<file path="src/rtl/vend_credit_ctrl.sv">
// Coin-credit and vend controller: keeps the running credit, arbitrates coin,
// selection and cancel events, sequences dispense and change return, and drives
// the load strobes of the downstream credit display register bank.
//
// state   | meaning
// --------+-----------------------------------------------------------
// IDLE    | no credit held; coins accepted, selections refused
// COLLECT | credit > 0; coins, selections and cancel accepted
// VEND    | dispense_valid held for DISP_CYCLES; all inputs refused
// REFUND  | change_valid held with change_amount until change_ack
module vend_credit_ctrl #(
  parameter int unsigned CREDIT_W    = 8,
  parameter int unsigned MAX_CREDIT  = 95,
  parameter int unsigned PRICE0      = 15,
  parameter int unsigned PRICE1      = 20,
  parameter int unsigned PRICE2      = 25,
  parameter int unsigned PRICE3      = 30,
  parameter int unsigned DISP_CYCLES = 4
) (
  input  logic                CLK,
  input  logic                CLR,
  input  logic                coin_valid,
  input  logic [1:0]          coin_type,
  input  logic                sel_valid,
  input  logic [1:0]          sel_item,
  input  logic                cancel,
  input  logic                change_ack,
  output logic [CREDIT_W-1:0] credit,
  output logic                coin_rej,
  output logic                insuf,
  output logic                dispense_valid,
  output logic [1:0]          dispense_item,
  output logic                change_valid,
  output logic [CREDIT_W-1:0] change_amount,
  output logic [CREDIT_W-1:0] reg_d,
  output logic                reg_en,
  output logic                reg_l
);

  localparam int unsigned CNT_W = (DISP_CYCLES > 1) ? $clog2(DISP_CYCLES) : 1;

  typedef enum logic [1:0] {IDLE, COLLECT, VEND, REFUND} state_t;

  state_t              state_q, state_d;
  logic [CREDIT_W-1:0] credit_q, credit_d;
  logic [CNT_W-1:0]    cnt_q, cnt_d;
  logic                coin_rej_q, coin_rej_d;
  logic                insuf_q, insuf_d;
  logic                disp_valid_q, disp_valid_d;
  logic [1:0]          disp_item_q, disp_item_d;
  logic                chg_valid_q, chg_valid_d;
  logic [CREDIT_W-1:0] chg_amount_q, chg_amount_d;
  logic [CREDIT_W-1:0] reg_d_q, reg_d_d;
  logic                reg_l_q, reg_l_d;
  logic                reg_en_q;

  logic [CREDIT_W:0]   coin_val;
  logic [CREDIT_W:0]   coin_sum;
  logic                coin_ok;
  logic [CREDIT_W-1:0] price;

  // Coin value and the widened sum so an overflowing coin can never wrap.
  always_comb begin
    coin_val = '0;
    case (coin_type)
      2'b00:   coin_val = (CREDIT_W+1)'(5);
      2'b01:   coin_val = (CREDIT_W+1)'(10);
      2'b10:   coin_val = (CREDIT_W+1)'(25);
      default: coin_val = '0;
    endcase
    coin_sum = {1'b0, credit_q} + coin_val;
    coin_ok  = (coin_type != 2'b11) && (coin_sum <= (CREDIT_W+1)'(MAX_CREDIT));
  end

  // Price lookup for the selected item.
  always_comb begin
    price = '0;
    case (sel_item)
      2'd0:    price = CREDIT_W'(PRICE0);
      2'd1:    price = CREDIT_W'(PRICE1);
      2'd2:    price = CREDIT_W'(PRICE2);
      default: price = CREDIT_W'(PRICE3);
    endcase
  end

  // Next-state and registered-output computation with event priority cancel > sel > coin.
  always_comb begin
    state_d      = state_q;
    credit_d     = credit_q;
    cnt_d        = cnt_q;
    coin_rej_d   = 1'b0;
    insuf_d      = 1'b0;
    disp_valid_d = disp_valid_q;
    disp_item_d  = disp_item_q;
    chg_valid_d  = chg_valid_q;
    chg_amount_d = chg_amount_q;
    reg_d_d      = reg_d_q;
    reg_l_d      = 1'b0;

    case (state_q)
      IDLE, COLLECT: begin
        if (cancel && state_q == COLLECT) begin
          state_d      = REFUND;
          chg_valid_d  = 1'b1;
          chg_amount_d = credit_q;
          coin_rej_d   = coin_valid;
        end else if (sel_valid) begin
          coin_rej_d = coin_valid;
          if (state_q == COLLECT && credit_q >= price) begin
            credit_d     = credit_q - price;
            disp_item_d  = sel_item;
            disp_valid_d = 1'b1;
            cnt_d        = CNT_W'(DISP_CYCLES - 1);
            state_d      = VEND;
          end else begin
            insuf_d = 1'b1;
          end
        end else if (coin_valid) begin
          if (coin_ok) begin
            credit_d = coin_sum[CREDIT_W-1:0];
            state_d  = COLLECT;
          end else begin
            coin_rej_d = 1'b1;
          end
        end
      end
      VEND: begin
        coin_rej_d = coin_valid;
        if (cnt_q == '0) begin
          disp_valid_d = 1'b0;
          if (credit_q != '0) begin
            state_d      = REFUND;
            chg_valid_d  = 1'b1;
            chg_amount_d = credit_q;
          end else begin
            state_d = IDLE;
          end
        end else begin
          cnt_d = cnt_q - 1'b1;
        end
      end
      default: begin
        coin_rej_d = coin_valid;
        if (change_ack) begin
          credit_d    = '0;
          chg_valid_d = 1'b0;
          state_d     = IDLE;
        end
      end
    endcase

    // Display register loads exactly when the credit value moves.
    if (credit_d != credit_q) begin
      reg_l_d = 1'b1;
      reg_d_d = credit_d;
    end
  end

  // State and output registers; reset aborts any vend or refund in flight.
  always_ff @(posedge CLK or posedge CLR) begin
    if (CLR) begin
      state_q      <= IDLE;
      credit_q     <= '0;
      cnt_q        <= '0;
      coin_rej_q   <= 1'b0;
      insuf_q      <= 1'b0;
      disp_valid_q <= 1'b0;
      disp_item_q  <= 2'd0;
      chg_valid_q  <= 1'b0;
      chg_amount_q <= '0;
      reg_d_q      <= '0;
      reg_l_q      <= 1'b0;
      reg_en_q     <= 1'b0;
    end else begin
      state_q      <= state_d;
      credit_q     <= credit_d;
      cnt_q        <= cnt_d;
      coin_rej_q   <= coin_rej_d;
      insuf_q      <= insuf_d;
      disp_valid_q <= disp_valid_d;
      disp_item_q  <= disp_item_d;
      chg_valid_q  <= chg_valid_d;
      chg_amount_q <= chg_amount_d;
      reg_d_q      <= reg_d_d;
      reg_l_q      <= reg_l_d;
      reg_en_q     <= 1'b1;
    end
  end

  assign credit         = credit_q;
  assign coin_rej       = coin_rej_q;
  assign insuf          = insuf_q;
  assign dispense_valid = disp_valid_q;
  assign dispense_item  = disp_item_q;
  assign change_valid   = chg_valid_q;
  assign change_amount  = chg_amount_q;
  assign reg_d          = reg_d_q;
  assign reg_l          = reg_l_q;
  assign reg_en         = reg_en_q;

endmodule

</file>
<file path="config.mk">
export PLATFORM = asap7
export DESIGN_NAME = vend_credit_ctrl
export DESIGN_NICKNAME = d
export VERILOG_FILES = /design/src/rtl/vend_credit_ctrl.sv
export SDC_FILE = /design/constraint.sdc
export NUM_CORES = 1
export LEC_CHECK = 0
export BUFFER_PORTS_ARGS = -buffer_cell BUFx2_ASAP7_75t_R
export CAP_MARGIN = 20
export CORE_ASPECT_RATIO = 0.7
export CORE_MARGIN = 2
export CORE_UTILIZATION = 30
export CORNER = BC
export DETAILED_ROUTE_END_ITERATION = 8
export GPL_TIMING_DRIVEN = 0
export PLACE_DENSITY_LB_ADDON = 0.05
export SLEW_MARGIN = 20
export SYNTH_ARGS = -nofsm -noshare
export SYNTH_HDL_FRONTEND = slang
export SYNTH_SLANG_ARGS = --single-unit
</file>
<file path="constraint.sdc">
# times in ps, capacitances in fF
create_clock -name CLK -period 390 [get_ports CLK]
set_input_delay 78 -clock CLK [delete_from_list [all_inputs] [get_ports CLK]]
set_output_delay 78 -clock CLK [all_outputs]
set_load 2 [all_outputs]
</file>
<file path="asap7_excerpts/config.mk">
# From asap7/config.mk (excerpt)
# The design's config.mk overrides what is set with ?=.
export DONT_USE_CELLS          = *x1p*_ASAP7* *xp*_ASAP7*
export DONT_USE_CELLS          += SDF* ICG*
export IO_PLACER_H             ?= M4
export IO_PLACER_V             ?= M5
export PLACE_DENSITY ?= 0.60
export MIN_ROUTING_LAYER       ?= M2
export MIN_CLK_ROUTING_LAYER   ?= M4
export MAX_ROUTING_LAYER       ?= M7
</file>
<file path="asap7_excerpts/tech.lef">
# From asap7/lef/asap7_tech_1x_201209.lef (excerpt)
LAYER M1
  TYPE ROUTING ;
  DIRECTION VERTICAL ;
  PITCH 0.036 ;
  WIDTH 0.018 ;
END M1
LAYER M2
  TYPE ROUTING ;
  DIRECTION HORIZONTAL ;
  WIDTH 0.018 ;
  PITCH 0.045 0.036 ;
END M2
LAYER M3
  TYPE ROUTING ;
  DIRECTION VERTICAL ;
  PITCH 0.036 ;
  WIDTH 0.018 ;
END M3
LAYER M4
  TYPE ROUTING ;
  DIRECTION HORIZONTAL ;
  PITCH 0.048 ;
  WIDTH 0.024 ;
END M4
LAYER M5
  TYPE ROUTING ;
  DIRECTION VERTICAL ;
  PITCH 0.048 ;
  WIDTH 0.024 ;
END M5
LAYER M6
  TYPE ROUTING ;
  DIRECTION HORIZONTAL ;
  PITCH 0.064 ;
  WIDTH 0.032 ;
END M6
LAYER M7
  TYPE ROUTING ;
  DIRECTION VERTICAL ;
  PITCH 0.064 ;
  WIDTH 0.032 ;
  TYPE ROUTING ;
  DIRECTION VERTICAL ;
END M7
# From asap7/lef/asap7sc7p5t_28_R_1x_220121a.lef (excerpt)
SITE asap7sc7p5t
  CLASS CORE ;
  SIZE 0.054 BY 0.270 ;
END asap7sc7p5t
</file>
<file path="asap7_excerpts/setRC.tcl">
# From asap7/setRC.tcl (excerpt)
# Resistance in kohm and capacitance in fF, per um of wire. Final timing uses extracted values instead.
set_layer_rc -layer M2 -resistance 4.62311E-02 -capacitance 1.84542E-01
set_layer_rc -layer M3 -resistance 3.63251E-02 -capacitance 1.53955E-01
set_layer_rc -layer M4 -resistance 2.03083E-02 -capacitance 1.89434E-01
set_layer_rc -layer M5 -resistance 1.93005E-02 -capacitance 1.71593E-01
set_layer_rc -layer M6 -resistance 1.18619E-02 -capacitance 1.76146E-01
set_layer_rc -layer M7 -resistance 1.25311E-02 -capacitance 1.47030E-01
set_wire_rc -signal -resistance 3.23151E-02 -capacitance 1.73323E-01
set_wire_rc -clock -resistance 5.13971E-02 -capacitance 1.44549E-01
</file>
<file path="asap7_excerpts/cells.lib">
/* An excerpt, not the whole library; the values are those that the flow read. Cells: for some kinds
   of gate, the type with the most instances after synthesis (run 1). Some cells of the worst setup
   path after synthesis (run 1) are included. Delay tables are given for some arcs of that path, cut
   to the rows and columns near its slews and loads. Where several tables fit an arc's edges, the
   slowest sets its delay; tables that set no delay on this path are left out. Units and nominal
   conditions, the same in each file, are given once. Other cells, attributes and tables are
   omitted. */
/* asap7/lib/NLDM/asap7sc7p5t_AO_RVT_FF_nldm_211120.lib.gz */
library (asap7sc7p5t_AO_RVT_FF_nldm_211120) {
  delay_model : table_lookup;
  capacitive_load_unit (1,ff);
  leakage_power_unit : "1pW";
  time_unit : "1ps";
  voltage_unit : "1V";
  nom_temperature : 0;
  nom_voltage : 0.77;
  operating_conditions (PVT_0P77V_0C) {
    process : 1;
    temperature : 0;
    voltage : 0.77;
  }
  lu_table_template (delay_template_7x7_x1) {
    variable_1 : input_net_transition;
    variable_2 : total_output_net_capacitance;
  }
  cell (AO21x1_ASAP7_75t_R) {
    area : 0.08748;
    leakage_power () {
      value : 82.0151;
    }
    pin (Y) {
      direction : output;
      function : "(A1 * A2) + (B)";
      max_capacitance : 46.08;
      timing () {
        related_pin : "B";
        timing_sense : positive_unate;
        timing_type : combinational;
        when : "(!A1 * A2)";
        cell_fall (delay_template_7x7_x1) {
          index_1 ("5, 10");
          index_2 ("0.72, 1.44");
          values ( \
            "14.9859, 17.1689", \
            "16.1007, 18.2854" \
          );
        }
      }
    }
    pin (A1) {
      direction : input;
      capacitance : 0.620008;
    }
    pin (A2) {
      direction : input;
      capacitance : 0.634173;
    }
    pin (B) {
      direction : input;
      capacitance : 0.634463;
    }
  }
}
/* asap7/lib/NLDM/asap7sc7p5t_INVBUF_RVT_FF_nldm_220122.lib.gz */
library (asap7sc7p5t_INVBUF_RVT_FF_nldm_211120) {
  lu_table_template (delay_template_7x7_x1) {
    variable_1 : input_net_transition;
    variable_2 : total_output_net_capacitance;
  }
  cell (BUFx10_ASAP7_75t_R) {
    area : 0.20412;
    pin (Y) {
      direction : output;
      function : "A";
      max_capacitance : 368.64;
      timing () {
        related_pin : "A";
        timing_sense : positive_unate;
        timing_type : combinational;
        cell_fall (delay_template_7x7_x1) {
          index_1 ("5, 10");
          index_2 ("5.76, 11.52");
          values ( \
            "15.8289, 17.9918", \
            "17.4576, 19.6198" \
          );
        }
      }
    }
    pin (A) {
      direction : input;
      capacitance : 1.3354;
    }
  }
  cell (INVx1_ASAP7_75t_R) {
    area : 0.04374;
    leakage_power () {
      value : 32.6162;
    }
    pin (Y) {
      direction : output;
      function : "!A";
      max_capacitance : 46.08;
    }
    pin (A) {
      direction : input;
      capacitance : 0.683716;
    }
  }
}
/* asap7/lib/NLDM/asap7sc7p5t_OA_RVT_FF_nldm_211120.lib.gz */
library (asap7sc7p5t_OA_RVT_FF_nldm_211120) {
  lu_table_template (delay_template_7x7_x1) {
    variable_1 : input_net_transition;
    variable_2 : total_output_net_capacitance;
  }
  cell (OA211x2_ASAP7_75t_R) {
    area : 0.11664;
    pin (Y) {
      direction : output;
      function : "(A1 * B * C) + (A2 * B * C)";
      max_capacitance : 92.16;
      timing () {
        related_pin : "C";
        timing_sense : positive_unate;
        timing_type : combinational;
        when : "(A1 * A2 * B)";
        cell_fall (delay_template_7x7_x1) {
          index_1 ("5, 10, 20");
          index_2 ("1.44, 2.88");
          values ( \
            "27.1437, 30.0481", \
            "28.6706, 31.5883", \
            "31.9513, 34.8739" \
          );
        }
      }
    }
    pin (A1) {
      direction : input;
      capacitance : 0.541166;
    }
    pin (A2) {
      direction : input;
      capacitance : 0.570419;
    }
    pin (B) {
      direction : input;
      capacitance : 0.437017;
    }
    pin (C) {
      direction : input;
      capacitance : 0.447261;
    }
  }
}
/* asap7/lib/NLDM/asap7sc7p5t_SIMPLE_RVT_FF_nldm_211120.lib.gz */
library (asap7sc7p5t_SIMPLE_RVT_FF_nldm_250407) {
  lu_table_template (delay_template_7x7) {
    variable_1 : input_net_transition;
    variable_2 : total_output_net_capacitance;
  }
  cell (AND2x4_ASAP7_75t_R) {
    area : 0.1458;
    pin (Y) {
      direction : output;
      function : "(A * B)";
      max_capacitance : 184.32;
      timing () {
        related_pin : "B";
        timing_sense : positive_unate;
        timing_type : combinational;
        cell_fall (delay_template_7x7) {
          index_1 ("10, 20, 40");
          index_2 ("5.76, 11.52");
          values ( \
            "17.2763, 21.0805", \
            "20.4022, 24.2237", \
            "25.1844, 29.1194" \
          );
        }
      }
    }
    pin (A) {
      direction : input;
      capacitance : 1.12829;
    }
    pin (B) {
      direction : input;
      capacitance : 1.0873;
    }
  }
  cell (OR2x2_ASAP7_75t_R) {
    area : 0.08748;
    pin (Y) {
      direction : output;
      function : "(A) + (B)";
      max_capacitance : 92.16;
      timing () {
        related_pin : "A";
        timing_sense : positive_unate;
        timing_type : combinational;
        cell_fall (delay_template_7x7) {
          index_1 ("5, 10");
          index_2 ("1.44, 2.88, 5.76");
          values ( \
            "16.6202, 19.0773, 23.1727", \
            "17.8061, 20.2612, 24.362" \
          );
        }
      }
    }
    pin (A) {
      direction : input;
      capacitance : 0.574119;
    }
    pin (B) {
      direction : input;
      capacitance : 0.572042;
    }
  }
}
/* asap7/lib/NLDM/asap7sc7p5t_SEQ_RVT_FF_nldm_220123.lib */
library (asap7sc7p5t_SEQ_RVT_FF_nldm_220123) {
  cell (DFFASRHQNx1_ASAP7_75t_R) {
    area : 0.37908;
    leakage_power () {
      value : 190.671;
    }
    pin (QN) {
      direction : output;
      function : "IQN";
      max_capacitance : 46.08;
    }
    pin (CLK) {
      direction : input;
      capacitance : 0.503152;
    }
    pin (D) {
      direction : input;
      capacitance : 0.623429;
    }
    pin (RESETN) {
      direction : input;
      capacitance : 0.802909;
    }
    pin (SETN) {
      direction : input;
      capacitance : 1.16446;
    }
    ff (IQN,IQNN) {
      clear : "!SETN";
      clocked_on : "CLK";
      next_state : "!D";
      preset : "!RESETN";
    }
  }
}
</file>
# Yosys cells after proc, flatten, opt, wreduce, memory -nomap -nowiden
# Cells that the tools add are included.
# word_totals
regBits	36
input_bits	10
out_inout_bits	32
word_cells	100
# op_classes
addsub	3
magnitude_cmp	2
eq_ne	18
muxes	47
n_bitwise	1
reduce_logical	17
# ops
operator	n
$mux 8	9
$pmux 8 s2	2
$pmux 5 s3	2
$mux 2	12
$mux 1	18
$ne 2x2->1 const B	8
$reduce_and 5->1	3
$ne 4x4->1 const B	3
$reduce_and 4->1	3
$add 8x9->9	1
$le 9x7->1 const B	1
$ge 8x8->1	1
$logic_not 2->1	4
$ne 8x8->1	1
$pmux 2 s2	2
$reduce_bool 8->1	1
$sub 8x8->8	1
$eq 2x1->1 const B	3
$eq 2x2->1 const B	3
$pmux 1 s2	2
$logic_and 1x1->1	3
$reduce_bool 3->1	1
$reduce_bool 2->1	1
$reduce_or 2->1	1
other kinds (2)	2

# Logic depth before layout (Yosys ltp)
# Gate-level depths: netlist (run 1).
# logic_depth
depth_word	12
depth_mapped	18
depth_no_buf	16

# Worst setup path after synthesis (run 1)
# OpenSTA, ideal clock, no wires.
# synth_timing
path_type	input -> register
startpoint	in sel_item[0]
endpoint	reg reg_d_q[4], in the netlist reg_d[4]
setup_time_ps	14.7
arrival_ps	410.3
t_required_ps	375.3
path_slack_ps	-35.0
stages	18
n_path_buf	2
cell_sequence	BUFx6f -> INVx1 -> AND2x2 -> FAx1 -> INVx1 -> FAx1 -> INVx1 -> AO21x1 -> OA211x2 -> AO21x1 -> AO21x1 -> OR2x2 -> OA22x2 -> AND4x1 -> BUFx10 -> AND2x4 -> INVx6 -> OA21x2
# synth_via
elab_chain_cells	9
elab_cells_between_ends	12
classes_between	1 x add/sub; 1 x order compare; 3 x eq/ne; 5 x mux; 2 x reduce/logical
# synth_rtl
item	line	source
start, declared	25	input logic [1:0] sel_item,
$eq 2x2->1, or another cell as far along	78	case (sel_item)
$pmux 5 s3 (*)	78	
$ge 8x8->1	109	if (state_q == COLLECT && credit_q >= price) begin
$logic_and 1x1->1	109	
$mux 8 (*)	109	
$mux 8 (*)	107	end else if (sel_valid) begin
$mux 8 (*)	102	if (cancel && state_q == COLLECT) begin
$pmux 8 s2 (*)	100	case (state_q)
$ne 8x8->1	153	if (credit_d != credit_q) begin
end signal, assigned	184	reg_d_q <= reg_d_d;
end, declared	53	logic [CREDIT_W-1:0] reg_d_q, reg_d_d;
# Mark *: on every way between the ends. The rest lies on a longest branch, timed or not.
# A chain may end at the register's enable or synchronous reset.

# Final worst setup path (run 1)
# layout_timing
startpoint	in sel_item[0]
endpoint	reg reg_d_q[0], in the netlist reg_d[0]
# The elaborated chain is that of the path after synthesis.

# The excerpt's cells in the synthesized netlist (run 1)
# synth_cell_usage
cell	n	total_area_um2
INVx1	51	2.231
DFFASRHQNx1	36	13.647
AO21x1	27	2.362
OA211x2	6	0.700
OR2x2	4	0.350
BUFx10	1	0.204
AND2x4	1	0.146
other types (35)	200	21.943
all cells	326	41.582

# Slew, load and delay along the worst setup path after synthesis (run 1)
# OpenSTA, ideal clock, no wires.
# synth_path_start
path_type	input -> register
input_arrival_ps	78.0
# synth_path_arcs
cell	pins	edge_in_out	input_transition_ps	fanout	load_cap_fF	cell_delay_ps	out_arrival_ps
BUFx6f	A -> Y	rise -> rise	0.0	8	6.30	11.6	89.6
INVx1	A -> Y	rise -> fall	9.6	6	4.02	13.9	103.5
AND2x2	A -> Y	fall -> fall	21.4	2	2.29	21.5	125.0
FAx1	CI -> CON	fall -> rise	9.5	7	4.66	35.5	160.5
INVx1	A -> Y	rise -> fall	68.6	2	2.17	19.1	179.6
FAx1	CI -> CON	fall -> rise	24.6	3	2.84	30.8	210.3
INVx1	A -> Y	rise -> fall	50.2	2	1.28	13.0	223.4
AO21x1	A2 -> Y	fall -> fall	16.7	1	0.44	15.8	239.1
OA211x2	C -> Y	fall -> fall	6.0	4	2.29	29.2	268.3
AO21x1	A1 -> Y	fall -> fall	13.4	1	0.63	16.5	284.8
AO21x1	B -> Y	fall -> fall	6.9	2	1.15	16.7	301.5
OR2x2	A -> Y	fall -> fall	9.2	3	2.14	18.8	320.3
OA22x2	B1 -> Y	fall -> fall	9.8	1	0.60	18.5	338.8
AND4x1	C -> Y	fall -> fall	6.8	1	1.34	13.8	352.7
BUFx10	A -> Y	fall -> fall	9.2	9	9.34	18.6	371.2
AND2x4	B -> Y	fall -> fall	10.2	6	6.99	18.1	389.3
INVx6	A -> Y	fall -> rise	12.1	4	3.43	6.6	396.0
OA21x2	A2 -> Y	rise -> rise	7.1	1	0.62	14.4	410.3
# synth_capture
arrival_ps	410.3
t_required_ps	375.3
path_slack_ps	-35.0

==> flow_summary.ini, run 1 <==
[run_status]
run_status = completed

[power_and_ir_drop]
clock_power_share_pct = 9.6
netSwitchingPower_uw = 509
vdd_drop_max_mv = 4.09
cellPowerDensity_nw_per_um2 = 23600
power.static_leakage_uw = 0.0282
cellInternalPower_uw = 676
combPwrFrac_pct = 69.3
switching_power_as_a_share_of_total_power_pct = 42.9
power_uw = 1190
seqPwrFrac_pct = 21.1

[setup_path]
cp_launch_type = primary input
cell_mode_on_critical_path = AO21x1_ASAP7_75t_R
critPathTopFamily = compound AO/OA/AOI/OAI gates
setup.worst_path.end_class = register
cp_max_fo = 9
crit_path_top_delay_cell = OA211x2_ASAP7_75t_R
crit_path_max_incr_delay_ps = 31
timing_worst_setup_path_type = primary input to register
timing.critical_path.arrival_ps = 403
cp_data_required_time_ps = 418
timing.critical_path.buf_inv = 5
cp_cell_sequence = BUFx12f > INVx3 > AND2x4 > FAx1 > INVx1 > FAx1 > INVx1 > AO21x1 > OA211x2 > AO21x1 > AO21x1 > AND2x2 > AOI22x1 > AND4x1 > BUFx10 > AND2x4 > OA21x2

[timing]
final_hold_viol_count = 0
finalWorstSetupSlack_ps = 15.3
fmaxAchievable_ghz = 2.67
final_min_period_over_clock_period_pct = 96.1
slew_headroom_pct = 84.1
maxSlewViolCount = 0
setup_viol_count_final = 0
grt_setup_unrepaired = no
fin_worst_skew_ps = 2.61
worstMarginPinSlew_ps = 51.0
layout_min_cycle_time_ps = 375

[global_routing]
globalRouteOverflowTotal = 0
grt_first_pass_wirelength_um = 1630
grtUsageTotal_pct = 5.13
first_global_vias = 2835
grt_start_max_net_pins = 37

[final_layout]
syn2layout_area_growth_pct = 20.9
antenna_cells = 0
num-nets-final = 427
multi_input_comb_area_sq_um = 23.2
num-fill-cells = 707
final_util_pct = 38.0
stdcell_count = 486
post_route_cells_drive_above_1_share_pct = 36.8
sequential_cell_area_sq_um = 13.6

[placed_design]
place_worst_setup_slack_ps = -58.1
post-place-cells = 471
dpl.hpwl_um = 828
portBuffers = 39
finalWeightedCongestion = 0.557

[floorplanning]
initial_core_utilization_pct = 31.5
floorplan.die.width_um = 18.1
core-area_sq_um = 132
die_y_um = 13.9
die_area_sq_um = 250
ios = 42
placement_rows = 35

[run]
max_cap_violations = 0

[synthesis]
postSynth.asyncResetShare_pct = 100
synthDominantAreaCellType = DFFASRHQNx1_ASAP7_75t_R
avgSynthCellArea_sq_um = 0.128
syn_area_sq_um = 41.6
seq_area_frac_synth_pct = 32.8
synth_warnings = 1
yosys_most_used_dff = DFFASRHQNx1_ASAP7_75t_R
syn-instance-count = 326
postSynthRegisterBits = 36
synth.lib_cells_used.distinct = 42
synth.top_cells.by_area = DFFASRHQNx1_ASAP7_75t_R, OA21x2_ASAP7_75t_R, AO21x1_ASAP7_75t_R
post-synth-top-area-fraction_pct = 32.8

[detailed_routing]
post_drt_wl_per_cell_um = 2.17
detailroute.via_count = 3264
wl_m4_um = 90
viasPerCell = 6.72
drt_pass1_iterations = 3
top_sig_layer = M5
m3RoutedLength_um = 448
drt-total-wl_um = 1060
post_detailed_route_count_of_antenna_violating_nets = 0
detail_route.wirelength.m2_um = 497
detail_route.iter0.violations = 78
drc_errors = 0

[clock_tree]
cts_buffer_depth = 2
ctsRootBufferMaster = BUFx4_ASAP7_75t_R
path_clk_slew_ps = 18
worstSkewPairLatency_ps = 42
numClockSinks = 36
cts_inserted_buffers = 5
tritoncts = done
cts.htree.levels = 2

[hold_path]
worst_hold_path_type = register to register
cells in the final DEF, fill, tap and decap left out, types with 16 or more instances in the layout:
master,instances
INVx1_ASAP7_75t_R,50
BUFx2_ASAP7_75t_R,49
TIEHIx1_ASAP7_75t_R,37
DFFASRHQNx1_ASAP7_75t_R,36
AO21x1_ASAP7_75t_R,27
OA21x2_ASAP7_75t_R,25
NAND2x1_ASAP7_75t_R,18
AND2x2_ASAP7_75t_R,18
AND3x1_ASAP7_75t_R,16
Yosys cell counts, drive strengths merged, types with 4 or more instances:
master     count
OR3            7
AND2          20
AOI211         4
XNOR2         10
OA211          6
AO32           4
NAND3          7
AND4           7
BUF           21
OR4            7
DFFASRHQN     36
AOI21          9
NAND2         18
AND3          16
INV           56
AO21          28
AO22           4
OAI21         10
OR2            5
NOR2           8
OA21          25
worst reg2reg max path, stage delays in order, from the launching register on:
cell	delay [ps]
DFFASRHQNx1_ASAP7_75t_R	44
BUFx6f_ASAP7_75t_R	17
AND2x4_ASAP7_75t_R	16
FAx1_ASAP7_75t_R	23
INVx1_ASAP7_75t_R	17
FAx1_ASAP7_75t_R	30
INVx1_ASAP7_75t_R	14
AO21x1_ASAP7_75t_R	18
OA211x2_ASAP7_75t_R	31
AO21x1_ASAP7_75t_R	19
AO21x1_ASAP7_75t_R	17
AND2x2_ASAP7_75t_R	19
AOI22x1_ASAP7_75t_R	12
AND4x1_ASAP7_75t_R	26
BUFx10_ASAP7_75t_R	20
AND2x4_ASAP7_75t_R	22
OA21x2_ASAP7_75t_R	19
routing by layer:
layer,up-vias,track usage (%)
M5,0,0.884
M6,0,0
M7,-,0
M2,1819,13.7
M1,1240,-
M4,29,1.98
M3,176,8.58
power by group through the flow:
stage / combinational (uW) / clock, uW / sequential (uW)
after floorplan: 680 / 0 / 251
after global placement: 815 / 0 / 255
after detailed placement: 814 / 0 / 255
after CTS: 818 / 117 / 250
after global routing: 866 / 121 / 253
final: 821 / 114 / 250
sequential cells by signal, summed over array words and instances, names as in the netlist, 2 cells and up:
name and count:
change_amount 8, cnt_q 2, credit 8, dispense_item 2
reg_d 8, state_q 2
layout make-up:
class                      instances  area share [%]
inverter                          56            5.19
timing repair buffer              46            7.34
tap                               70            4.06
clock buffer                       7            1.83
buffer                            21            4.93
tie                               37            3.22
multi-input combinational        212            46.1
sequential                        36            27.1
clock inverter                     1           0.203
cell families (layout without fill, tap and decap cells):
family,Yosys count,after routing,share of synthesized area [%]
AND/OR/NAND/NOR,100,100,23.6
AO/OA/AOI/OAI,98,98,26.5
buffers and inverters,77,131,11.5
flip-flops,36,36,32.8
XOR/XNOR,11,11,4.24
adder cells (fa/ha/maj),3,3,1.30
other,1,37,0.105
timing repair:
action,in CTS,in global routing
resized for setup,0,2
endpoints found under the setup margin,9,8
setup buffers,1,4
hold buffers,0,0
cloned,0,0
pin swaps,1,4
stage by stage:
| stage | hold WS (ps) | instance area, sq um | setup TNS, ps |
|---|---|---|---|
| 3_5_place_dp | 38.4 | 48.4 | -499 |
| 2_1_floorplan | 36.9 | 43.5 | -222 |
| 5_1_grt | 39.5 | 50.3 | 0 |
| 4_1_cts | 38.5 | 49.5 | 0 |
| 3_3_place_gp | 37.9 | 48.4 | -487 |
| 6_report | 38.5 | 50.3 | 0 |
final timing paths:
path | from | endpoint | slack, ps | depth (start not counted)
max | sel_item[0] | reg_d[0] | 15 | 17
min | reg_d[7] | reg_d[7] | 38 | 1
max reg2reg | credit[0] | reg_d[0] | 16 | 16
min reg2reg | reg_d[7] | reg_d[7] | 38 | 1
max in group asynchronous | CLR | reg_d[0] | 300 | 3
min in group asynchronous | CLR | change_amount[0] | 42 | 2
Note: power is estimated with default switching activity, not from simulation.
==> inputs of run 2 (changes only) <==
- CELL_PAD_IN_SITES_DETAIL_PLACEMENT: not set -> 0
- CELL_PAD_IN_SITES_GLOBAL_PLACEMENT: not set -> 1
==> flow_summary.ini, run 2 (synthesized netlist as in run 1, its figures left out) <==
[global_routing]
first_global_vias = 2925
grtUsageTotal_pct = 5.19
grt_first_pass_wirelength_um = 1640
globalRouteOverflowTotal = 0
grt_start_max_net_pins = 18

[power_and_ir_drop]
clock_power_share_pct = 9.2
netSwitchingPower_uw = 514
combPwrFrac_pct = 69.7
seqPwrFrac_pct = 21.1
power_uw = 1190
power.static_leakage_uw = 0.0284
cellInternalPower_uw = 672
cellPowerDensity_nw_per_um2 = 23400
switching_power_as_a_share_of_total_power_pct = 43.3
vdd_drop_max_mv = 3.76

[placed_design]
portBuffers = 39
post-place-cells = 473
finalWeightedCongestion = 0.550
dpl.hpwl_um = 848

[detailed_routing]
m3RoutedLength_um = 454
drc_errors = 0
drt_pass1_iterations = 4
detail_route.iter0.violations = 40
post_detailed_route_count_of_antenna_violating_nets = 0
detailroute.via_count = 3246
post_drt_wl_per_cell_um = 2.21
viasPerCell = 6.65
wl_m4_um = 75
drt-total-wl_um = 1080
detail_route.wirelength.m2_um = 531
top_sig_layer = M5

[final_layout]
post_route_cells_drive_above_1_share_pct = 37.3
layout.cells.most_common_list = INVx1_ASAP7_75t_R, BUFx2_ASAP7_75t_R, TIEHIx1_ASAP7_75t_R
antenna_cells = 0
stdcell_count = 488
syn2layout_area_growth_pct = 22.0
num-nets-final = 429

[clock_tree]
tritoncts = done
cts.htree.levels = 2
worstSkewPairLatency_ps = 43
ctsRootBufferMaster = BUFx4_ASAP7_75t_R
path_clk_slew_ps = 22
numClockSinks = 36
cts_inserted_buffers = 5
cts_buffer_depth = 2
cts-hold-fix-buffers = 0

[timing]
slew_headroom_pct = 83.9
worst_hold_slack_ps = 33.4
worstMarginPinSlew_ps = 51.5
maxSlewViolCount = 0
grt_setup_unrepaired = no
layout_min_cycle_time_ps = 380
final_hold_viol_count = 0
final_min_period_over_clock_period_pct = 97.5
fin_worst_skew_ps = 2.47
fmaxAchievable_ghz = 2.63
setup_viol_count_final = 0

[run]
max_cap_violations = 0

[floorplanning]
die_y_um = 13.9
placement_rows = 35
die_area_sq_um = 250
initial_core_utilization_pct = 31.5
floorplan.die.width_um = 18.1
ios = 42
core-area_sq_um = 132

[setup_path]
timing.critical_path.arrival_ps = 411
cp_max_fo = 10
ff2ff_path_depth = 16
reg2reg_slack_ps = 10
rr_startpoint = credit[0]
cp_launch_type = register
cp_data_required_time_ps = 421
timing_worst_setup_path_type = register to register
reg2reg_to = reg_d[0]
setup.worst_path.end_class = register

[run_status]
run_status = completed

[hold_path]
worst_hold_path_type = primary input to async pin
[run 2: layer usage]
metal / up-vias / global-route usage, %
M7: - / 0
M6: 0 / 0
M5: 0 / 0.981
M4: 33 / 1.89
M3: 134 / 8.73
M2: 1836 / 13.9
M1: 1243 / -
[run 2: power by group through the flow]
stage,combinational [uW],sequential [uW],clock (uW)
floorplan,680,251,0
global placement,815,255,0
detailed placement,816,255,0
CTS,822,250,112
global route,872,254,116
finish,827,250,109
[run 2: stage by stage]
step | setup TNS, ps | worst slack, ps | area, sq um | util, %
final | 0 | 9.79 | 50.7 | 38.4
after global routing | 0 | 0.268 | 50.7 | 38.4
after floorplan | -222 | -27.5 | 43.5 | -
after global placement | -488 | -56.9 | 48.4 | 36.6
after CTS | 0 | 2.97 | 50.1 | 37.9
after detailed placement | -490 | -56.7 | 48.8 | 36.9
[run 2: layout make-up]
| cell class | count | area [sq um] |
|---|---|---|
| buffer | 21 | 2.48 |
| tie | 37 | 1.62 |
| sequential | 36 | 13.6 |
| multi-input combinational | 212 | 23.2 |
| inverter | 56 | 2.62 |
| tap | 70 | 2.04 |
| fill | 727 | 81.4 |
| timing repair buffer | 48 | 3.98 |
| clock buffer | 6 | 0.744 |
| clock inverter | 2 | 0.408 |
[run 2: worst max path at each step]
stage / end / depth (start not counted) / startpoint / slack, ps
detailed placement: reg_d[5] / 16 / sel_item[0] / -57
global route: reg_d[0] / 16 / credit[0] / 0.3
floorplan: reg_d[4] / 17 / sel_item[0] / -27
CTS: reg_d[0] / 16 / credit[0] / 3
global placement: reg_d[4] / 18 / sel_item[0] / -57
finish: reg_d[0] / 16 / credit[0] / 10
[run 2: repair_timing]
item,in CTS,in global routing
resized for setup,0,3
setup buffers,1,6
gates cloned,0,0
endpoints found under the setup margin,9,8
pin swaps,2,2
[run 2: worst max-delay path, cell delays in order, from the launching register on]
cell                     delay, ps
DFFASRHQNx1_ASAP7_75t_R         44
BUFx6f_ASAP7_75t_R              16
AND2x4_ASAP7_75t_R              15
FAx1_ASAP7_75t_R                16
BUFx6f_ASAP7_75t_R              19
BUFx3_ASAP7_75t_R               14
MAJx2_ASAP7_75t_R               19
OA211x2_ASAP7_75t_R             27
AO21x2_ASAP7_75t_R              23
BUFx6f_ASAP7_75t_R              17
AO32x1_ASAP7_75t_R              31
AO221x1_ASAP7_75t_R             25
AOI221x1_ASAP7_75t_R            12
AND4x1_ASAP7_75t_R              25
BUFx6f_ASAP7_75t_R              18
AND2x4_ASAP7_75t_R              21
OA21x2_ASAP7_75t_R              18
==> inputs of run 3 (changes only) <==
- BUFFER_PORTS_ARGS: -buffer_cell BUFx2_ASAP7_75t_R -> not set
- DONT_BUFFER_PORTS: not set -> 1
==> flow_summary.ini, run 3 (synthesized netlist as in run 1, its figures left out) <==
[setup_path]
crit_path_max_incr_delay_ps = 43
timing.critical_path.arrival_ps = 410
timing_worst_setup_path_type = register to register
cp_max_fo = 10
cp_launch_type = register
cp_data_required_time_ps = 421
timing.critical_path.buf_inv = 4
setup.worst_path.end_class = register
crit_path_top_delay_cell = DFFASRHQNx1_ASAP7_75t_R
cp_cell_sequence = BUFx4f > AND2x4 > FAx1 > BUFx3 > MAJx2 > OA211x2 > AO21x2 > BUFx6f > AO32x1 > AO221x1 > AOI221x1 > AND4x1 > BUFx6f > AND2x4 > OA21x2
critPathTopFamily = compound AO/OA/AOI/OAI gates

[detailed_routing]
drt_pass1_iterations = 2
drt-total-wl_um = 1080
drc_errors = 0
viasPerCell = 6.94
detail_route.iter0.violations = 59
post_detailed_route_count_of_antenna_violating_nets = 0
post_drt_wl_per_cell_um = 2.44
detailroute.via_count = 3083

[clock_tree]
tritoncts = done
numClockSinks = 36
cts.htree.levels = 2
cts_buffer_depth = 2
worstSkewPairLatency_ps = 43
ctsRootBufferMaster = BUFx4_ASAP7_75t_R
cts_inserted_buffers = 5
path_clk_slew_ps = 20

[final_layout]
post_route_cells_drive_above_1_share_pct = 29.7
layout_commonest_cell = INVx1_ASAP7_75t_R
syn2layout_area_growth_pct = 13.5
num-nets-final = 385
antenna_cells = 0
final_util_pct = 35.7
layout.cells.most_common_list = INVx1_ASAP7_75t_R, TIEHIx1_ASAP7_75t_R, DFFASRHQNx1_ASAP7_75t_R

[timing]
final_hold_viol_count = 0
worstMarginPinSlew_ps = 50.1
layout_min_cycle_time_ps = 380
worst_hold_slack_ps = 29.1
slew_headroom_pct = 84.4
grt_setup_unrepaired = no
maxSlewViolCount = 0
setup_viol_count_final = 0
fmaxAchievable_ghz = 2.63
finalWorstSetupSlack_ps = 10.1
final_min_period_over_clock_period_pct = 97.4
fin_worst_skew_ps = 2.94

[run_status]
run_status = completed

[global_routing]
grt_start_max_net_pins = 37
first_global_vias = 2792
grtUsageTotal_pct = 5.26
globalRouteOverflowTotal = 0
grt_first_pass_wirelength_um = 1650

[placed_design]
place_worst_setup_slack_ps = -61.6
dpl.hpwl_um = 848
portBuffers = 0
finalWeightedCongestion = 0.552

[power_and_ir_drop]
power_uw = 1130
cellPowerDensity_nw_per_um2 = 23900
vdd_drop_max_mv = 3.74
power.static_leakage_uw = 0.0260

[floorplanning]
floorplan.die.width_um = 18.1
placement_rows = 35
die_area_sq_um = 250
ios = 42
initial_core_utilization_pct = 31.5
core-area_sq_um = 132
die_y_um = 13.9

[run]
max_cap_violations = 0

[hold_path]
worst_hold_path_type = primary input to async pin
==> run 3: per-stage QoR <==
step / instances / TNS (ps) / cell area [sq um]
after global placement: 432 / -501 / 45.5
after global routing: 444 / 0 / 47.2
after detailed placement: 432 / -530 / 45.5
after floorplan: 362 / -222 / 43.5
final: 444 / 0 / 47.2
after CTS: 441 / 0 / 46.6
==> run 3: worst paths after layout <==
kind	start	to	slack [ps]	depth (start not counted)
min	CLR	change_amount[0]	29	1
min in group CLK	coin_valid	coin_rej	34	2
max	credit[0]	reg_d[5]	10	15
min reg2reg	reg_d[6]	reg_d[6]	38	1
max in group asynchronous	CLR	credit[4]	311	2
max reg2reg	credit[0]	reg_d[5]	10	15
==> run 3: timing repair <==
| action | CTS | global route |
|---|---|---|
| hold buffers | 0 | 0 |
| setup buffers | 1 | 1 |
| resized for setup | 0 | 1 |
| setup endpoints to repair | 9 | 8 |
| pin swaps | 1 | 1 |
==> run 3: layer usage <==
layer	share of wire (%)	wire (um)	vias to the layer above	track usage [%]
M7	0	0	-	0
M6	0	0	0	0
M5	2.4	26	0	0.997
M4	8.4	91	27	2.05
M3	41	447	146	8.86
M2	48	517	1755	13.9
M1	-	-	1155	-
==> run 3: worst reg2reg max path, stage delays in order, from the launching register on <==
cell and delay [ps]:
DFFASRHQNx1_ASAP7_75t_R 43, BUFx4f_ASAP7_75t_R 20, AND2x4_ASAP7_75t_R 20, FAx1_ASAP7_75t_R 17
BUFx3_ASAP7_75t_R 22, MAJx2_ASAP7_75t_R 22, OA211x2_ASAP7_75t_R 27, AO21x2_ASAP7_75t_R 24
BUFx6f_ASAP7_75t_R 17, AO32x1_ASAP7_75t_R 32, AO221x1_ASAP7_75t_R 25, AOI221x1_ASAP7_75t_R 11
AND4x1_ASAP7_75t_R 25, BUFx6f_ASAP7_75t_R 17, AND2x4_ASAP7_75t_R 25, OA21x2_ASAP7_75t_R 19
==> run 3: where the power goes <==
| part | internal, uW | leakage, uW | switching, uW |
|---|---|---|---|
| clock network | 61.5 | 0.000843 | 52.5 |
| registers | 219 | 0.00405 | 30.7 |
| logic | 349 | 0.0211 | 415 |
==> run 3: cell type report <==
| type | count | area, sq um |
|---|---|---|
| clock buffer | 7 | 0.919 |
| timing repair buffer | 4 | 0.612 |
| sequential | 36 | 13.6 |
| multi-input combinational | 212 | 23.2 |
| tap | 70 | 2.04 |
| inverter | 56 | 2.61 |
| clock inverter | 1 | 0.102 |
| fill | 717 | 85.0 |
| buffer | 21 | 2.45 |
| tie | 37 | 1.62 |
